File: src/rtl/vqe_link_pkg.sv
// Shared definitions for both ends of the byte-serial result link.
package vqe_link_pkg;

    typedef enum logic [2:0] {
        IDLE,
        WAIT_SRC,
        REQ,
        RECV,
        DONE
    } link_state_t;

    localparam int unsigned N_DEF       = 16;
    localparam int unsigned N_WORDS_DEF = 48;
    localparam int unsigned LAT_DEF     = 2;

    function automatic logic even_parity(input logic [7:0] b);
        return ^b;
    endfunction

endpackage

File: src/rtl/link_word_assembler.sv
// Captures link bytes, checks even parity and packs them MSB-first into words;
// raises a write strobe together with the completed word on its last byte.
module link_word_assembler
    import vqe_link_pkg::*;
#(
    parameter int unsigned N = N_DEF
) (
    input  logic         i_clock,
    input  logic         i_reset_n,
    input  logic         capture,
    input  logic         last_byte,
    input  logic [7:0]   data_in,
    input  logic         parity_in,
    output logic         parity_bad,
    output logic         wr_en,
    output logic [N-1:0] wr_word
);

    logic [N-9:0] hold_q;
    logic [N-1:0] word_next;

    // Earlier bytes of the word sit in hold_q; the byte on the link completes it.
    assign word_next  = {hold_q, data_in};
    assign wr_word    = word_next;
    assign wr_en      = capture & last_byte;
    assign parity_bad = capture & (parity_in != even_parity(data_in));

    always_ff @(posedge i_clock or negedge i_reset_n) begin
        if (!i_reset_n) begin
            hold_q <= '0;
        end else if (capture) begin
            hold_q <= word_next[N-9:0];
        end
    end

endmodule

File: src/rtl/psi_listener.sv
// Receiving end of the solver result link: request/handshake FSM, frame
// counters, local word array and a registered read port.
//
// state    | meaning
// ---------+-------------------------------------------------------------
// IDLE     | no frame in progress (after reset or abort)
// WAIT_SRC | frame requested locally, waiting for source_flag
// REQ      | listener_flag high, waiting for the link latency to elapse
// RECV     | one byte captured per cycle
// DONE     | full frame received, results held until the next i_start
module psi_listener
    import vqe_link_pkg::*;
#(
    parameter int unsigned N       = N_DEF,
    parameter int unsigned N_WORDS = N_WORDS_DEF,
    parameter int unsigned LAT     = LAT_DEF
) (
    input  logic         i_clock,
    input  logic         i_reset_n,
    input  logic         i_start,
    input  logic         source_flag,
    input  logic [7:0]   data_in,
    input  logic         parity_in,
    output logic         listener_flag,
    output logic         busy,
    output logic         done,
    output logic         err_parity,
    output logic         err_abort,
    output logic [6:0]   parity_err_count,
    output logic [5:0]   word_count,
    input  logic [5:0]   rd_addr,
    output logic [N-1:0] rd_data
);

    localparam int unsigned BYTES_PER_WORD = N / 8;
    localparam int unsigned TOTAL_BYTES    = N_WORDS * BYTES_PER_WORD;
    localparam logic [6:0]  LAST_BYTE      = 7'(TOTAL_BYTES - 1);
    localparam logic [3:0]  REQ_LOAD       = 4'(LAT - 2);

    link_state_t state_q, state_d;

    logic         capture;
    logic         clear_frame;
    logic         set_abort;
    logic         last_of_word;
    logic         parity_bad;
    logic         wr_en;
    logic [N-1:0] wr_word;
    logic [6:0]   byte_cnt_q;
    logic [3:0]   req_cnt_q;
    logic [N-1:0] mem_q [N_WORDS];

    always_comb begin
        state_d     = state_q;
        capture     = 1'b0;
        clear_frame = 1'b0;
        set_abort   = 1'b0;
        case (state_q)
            IDLE, DONE: begin
                if (i_start) begin
                    state_d     = WAIT_SRC;
                    clear_frame = 1'b1;
                end
            end
            WAIT_SRC: begin
                if (source_flag) state_d = REQ;
            end
            REQ: begin
                if (!source_flag) begin
                    state_d   = IDLE;
                    set_abort = 1'b1;
                end else if (req_cnt_q == '0) begin
                    state_d = RECV;
                end
            end
            RECV: begin
                // A dropped source_flag wins over the byte on the link that cycle.
                if (!source_flag) begin
                    state_d   = IDLE;
                    set_abort = 1'b1;
                end else begin
                    capture = 1'b1;
                    if (byte_cnt_q == LAST_BYTE) state_d = DONE;
                end
            end
            default: state_d = IDLE;
        endcase
    end

    always_ff @(posedge i_clock or negedge i_reset_n) begin
        if (!i_reset_n) begin
            state_q       <= IDLE;
            listener_flag <= 1'b0;
            req_cnt_q     <= '0;
        end else begin
            state_q       <= state_d;
            listener_flag <= (state_d == REQ) || (state_d == RECV);
            if (state_q == WAIT_SRC) begin
                req_cnt_q <= REQ_LOAD;
            end else if (state_q == REQ && req_cnt_q != '0) begin
                req_cnt_q <= req_cnt_q - 4'd1;
            end
        end
    end

    assign busy = (state_q == WAIT_SRC) || (state_q == REQ) || (state_q == RECV);
    assign done = (state_q == DONE);

    assign last_of_word = (32'(byte_cnt_q) % BYTES_PER_WORD) == (BYTES_PER_WORD - 1);

    link_word_assembler #(
        .N (N)
    ) u_assembler (
        .i_clock    (i_clock),
        .i_reset_n  (i_reset_n),
        .capture    (capture),
        .last_byte  (last_of_word),
        .data_in    (data_in),
        .parity_in  (parity_in),
        .parity_bad (parity_bad),
        .wr_en      (wr_en),
        .wr_word    (wr_word)
    );

    always_ff @(posedge i_clock or negedge i_reset_n) begin
        if (!i_reset_n) begin
            byte_cnt_q       <= '0;
            word_count       <= '0;
            parity_err_count <= '0;
            err_parity       <= 1'b0;
            err_abort        <= 1'b0;
        end else begin
            if (clear_frame) begin
                byte_cnt_q       <= '0;
                word_count       <= '0;
                parity_err_count <= '0;
                err_parity       <= 1'b0;
                err_abort        <= 1'b0;
            end
            if (capture) begin
                byte_cnt_q <= byte_cnt_q + 7'd1;
            end
            if (parity_bad) begin
                parity_err_count <= parity_err_count + 7'd1;
                err_parity       <= 1'b1;
            end
            if (wr_en) begin
                word_count <= word_count + 6'd1;
            end
            if (set_abort) begin
                err_abort <= 1'b1;
            end
        end
    end

    // Words from an aborted frame stay in place; only reset clears the array.
    always_ff @(posedge i_clock or negedge i_reset_n) begin
        if (!i_reset_n) begin
            for (int i = 0; i < int'(N_WORDS); i++) mem_q[i] <= '0;
            rd_data <= '0;
        end else begin
            if (wr_en) begin
                mem_q[word_count] <= wr_word;
            end
            if (rd_addr < 6'(N_WORDS)) begin
                rd_data <= mem_q[rd_addr];
            end else begin
                rd_data <= '0;
            end
        end
    end

endmodule

File: config.mk
export PLATFORM = ihp-sg13g2
export DESIGN_NAME = psi_listener
export DESIGN_NICKNAME = d
export VERILOG_FILES = /design/src/rtl/vqe_link_pkg.sv /design/src/rtl/link_word_assembler.sv /design/src/rtl/psi_listener.sv
export SDC_FILE = /design/constraint.sdc
export NUM_CORES = 1
export LEC_CHECK = 0
export BUFFER_PORTS_ARGS = -buffer_cell sg13g2_buf_2
export CAP_MARGIN = 0
export CELL_PAD_IN_SITES_DETAIL_PLACEMENT = 1
export CELL_PAD_IN_SITES_GLOBAL_PLACEMENT = 2
export CORE_ASPECT_RATIO = 0.7
export CORE_MARGIN = 20
export CORE_UTILIZATION = 34
export CTS_CLUSTER_DIAMETER = 30
export DETAILED_ROUTE_END_ITERATION = 10
export HOLD_SLACK_MARGIN = 0.1
export PLACE_DENSITY_LB_ADDON = 0.1
export REMOVE_ABC_BUFFERS = 1
export SETUP_SLACK_MARGIN = 0.5
export SKIP_LAST_GASP = 1
export SLEW_MARGIN = 10
export SYNTH_ARGS = -nofsm -noshare
export SYNTH_HDL_FRONTEND = slang
export SYNTH_SLANG_ARGS = --single-unit
File: constraint.sdc
create_clock -name i_clock -period 4.45 [get_ports i_clock]
set_clock_uncertainty 0.2 [all_clocks]
set_input_delay 0.2225 -clock i_clock [delete_from_list [all_inputs] [get_ports i_clock]]
set_output_delay 0.2225 -clock i_clock [all_outputs]
set_load 0.005 [all_outputs]
==> results.md <==
- Largest net degree at the start of global routing: 17
- Clk slew on worst S/H paths: approximately 20 ps
- Fin area: 87200 um2
- Post-detail-place hpwl: ~130000 um
- Core box area: 206000 um2
- Crit path kind: reg2reg
- Vias in the first global route: 26800
- Starting Density: between 30% and 40%
- CTS tree: done
- Power Dens Cells: between 300 and 400 nW/um2
- Max cap viols: 0
- Worst hold stages: 1
- Setup violations, final: 0
- WP data arrival: 3000 ps
- Top Ports: 53
- Total CTS buffers: 308
- FF+latch count, synth: between 800 and 900
- Port bufs: between 50 and 60
- Die Ht: 422 um
- Worst Hold Class: reg2reg
- DRC: 0
- Cells after DPL: 2750
- Max_slew headroom: 66.8%
- Initial DRC Count: 844
- Violated checks: fanout limit
- Global route overflow: 0
- Hold path endpoint: mem_q[722]
- Fin cells: 3246
- Clock sink count: between 800 and 900
- Static leakage: 8030 nW
- Post-synth cell types: 36
- Worst Setup End Kind: register
- Worst IR Drop VDD: 4.32 mV
- # diodes: 0
- H-tree Lvls: 6
- Share of layout cells above drive strength 1: between 15 and 20%
- Critical R2R Capture: mem_q[198]
- Via-to-Cell Ratio: 7.08
- Drt wl/cell: 53.1 um
- Final #Nets: about 3100
- Clock buffer depth: 4
- Tmin final: 2890 ps
- Residual antenna-violating net count after detailed routing: 0
- Worst skew pair latency: approximately 430 ps
- Post-synthesis sequential area ratio: a little under three fifths
- RSZ-0062 raised after global routing: false
- Worst setup SP type: register
- Via count: 23000
- Status: complete, but fails checks
- First-pass GRT wire length: roughly 250000 um
- Total power: 0.0269 W
- Cell Area, Synth: 70900 um2
- GRT Overall Usage: 8.97%
- Metal3 WL: 89200 um
- Setup TNS: 0 ps
- Die ar.: between 200000 and 250000 um2
- Reg2reg start: state_q[0]
- Placed Area: approximately 70000 um2
- Worst reg-to-reg path cell count: 6
- Min-Delay Startpoint: mem_q[722]
- Area Growth Syn to Fin: 23.0%
- Synthesized area per cell: 27.8 um2
- Max Clk Rate: approximately 350 MHz
- Antenna violations before repair: 0
- DRT Pass-1 Iters: 5
- Period utilization: 65.1%
- Wl on Metal2: 81200 um
- Rows: 100
- Worst-path fanout max: 8
- Root Buffer: buf_16
- Pre-CTS setup slack: 1380 ps
- Max-fanout violation count: 1
- Die width: 586 um
- PostCTS Resize Cnt: 0
- R2R Setup Slk: 1560 ps
- Critical Path RT: approximately 4600 ps
- Hold Fails Final Rpt: 0
- Gpl congestion: 0.464
- Post-Route WL: approximately 170000 um
- Synthesized instance count: 2552
- Worst-Margin Slew: around 830 ps
- Final worst slack: approximately 1600 ps
- Top FF cell, synth: dfrbpq_1
- Tap Cells: 0
- Metal4 routed WL: roughly 1900 um
- Slew Viols, Final: 0
- Yosys Warn Count: 1
[layer usage]
layer | global-route usage, % | share of wire (%) | vias up
Metal1 | - | - | 11500
Metal2 | 19.2 | 47 | 11400
Metal3 | 16.8 | 52 | 131
Metal4 | 0.0234 | 1.1 | 2
Metal5 | 0 | 0.0012 | -
[sequential cells by signal, summed over array words and instances (netlist names)]
signal / flops
parity_err_count: 7
state_q: 3
word_count: 6
err_parity: 1
err_abort: 1
mem_q: 768
req_cnt_q: 4
u_assembler.hold_q: 8
rd_data: 16
byte_cnt_q: 7
[Yosys cell counts, types with 9 or more instances]
| master | count | share of area (%) |
|---|---|---|
| and2_1 | 12 | 0.15 |
| nand2_1 | 81 | 0.83 |
| nand3_1 | 23 | 0.29 |
| inv_1 | 16 | 0.12 |
| a21oi_1 | 10 | 0.13 |
| buf_2 | 41 | 0.52 |
| buf_8 | 49 | 1.6 |
| nor2_1 | 45 | 0.46 |
| mux2_1 | 801 | 21 |
| dfrbpq_1 | 821 | 57 |
| o21ai_1 | 38 | 0.49 |
| nand2b_1 | 20 | 0.26 |
| xnor2_1 | 9 | 0.18 |
| buf_1 | 155 | 1.6 |
| mux4_1 | 208 | 11 |
| nor2b_1 | 16 | 0.20 |
| nand4_1 | 22 | 0.34 |
| buf_4 | 50 | 1.0 |
| nor3_1 | 15 | 0.19 |
| a22oi_1 | 48 | 0.73 |
| nor4_1 | 11 | 0.17 |
| buf_16 | 23 | 1.5 |
[power breakdown]
group	internal, W	switching (W)
clock	0.0114	0.00380
sequential	0.0102	0.000143
combinational	0.000469	0.000849
[worst max-delay path by stage]
stage	from	endpoint	depth (start not counted)	slack, ps
finish	state_q[0]	mem_q[198]	6	1560
CTS	state_q[1]	mem_q[198]	6	1550
global placement	rd_addr[2]	rd_data[3]	9	1390
global route	state_q[1]	mem_q[198]	6	1330
detailed placement	rd_addr[2]	rd_data[3]	9	1380
floorplan	state_q[1]	mem_q[664]	5	2180
[per-stage QoR]
step,hold WS [ps],utilization [%]
2_1_floorplan,64.4,-
3_3_place_gp,74.2,34.1
5_1_grt,120,42.3
3_5_place_dp,82.6,34.1
4_1_cts,117,42.3
6_report,112,42.3
[cells in the final DEF, fill, tap and decap left out, types with 5 or more instances in the layout]
master         Yosys  final
buf_16            23    338
nor4_1            11     11
nor3_1            15     15
nand3_1           23     23
nand2b_1          20     20
mux2_1           801    801
nand2_1           81     81
mux4_1           208    208
a22oi_1           48     48
nor4_2             6      6
inv_2              0     50
or4_1              6      6
buf_1            155    452
nand2_2            5      5
inv_1             16     80
dfrbpq_1         821    821
nor2_1            45     45
buf_8             49     18
buf_2             41     61
o21ai_1           38     38
a21oi_1           10     10
nor2b_1           16     16
inv_4              0      8
xnor2_1            9      9
nand4_1           22     22
dlygate4sd3_1      0     20
and2_1            12     12
[repair_timing]
action | CTS | global route
setup buffers | 0 | 0
hold buffers | 20 | 0
hold endpoints to repair | 160 | 0
[cell families after synthesis]
logic type / synth area share, %
AO/OA/AOI/OAI: 1.44
XOR/XNOR: 0.225
buffers and inverters: 6.36
flip-flops: 56.8
multiplexers: 31.7
AND/OR/NAND/NOR: 3.53
[final cells by class]
cell class                 instances  area (um2)
multi-input combinational       1397       26100
inverter                          16        87.1
fill                           12200      119000
timing repair buffer             536        4220
clock buffer                     354       15700
sequential                       821       40200
clock inverter                   122         798
[critical path: stages, from the launching register on]
cell and delay, ps:
dfrbpq_1 260, and2_1 180, and3_2 240, nand4_1 490, nor2_1 690, buf_1 450, mux2_1 240
No activity file was read; power rests on OpenSTA's default activity.
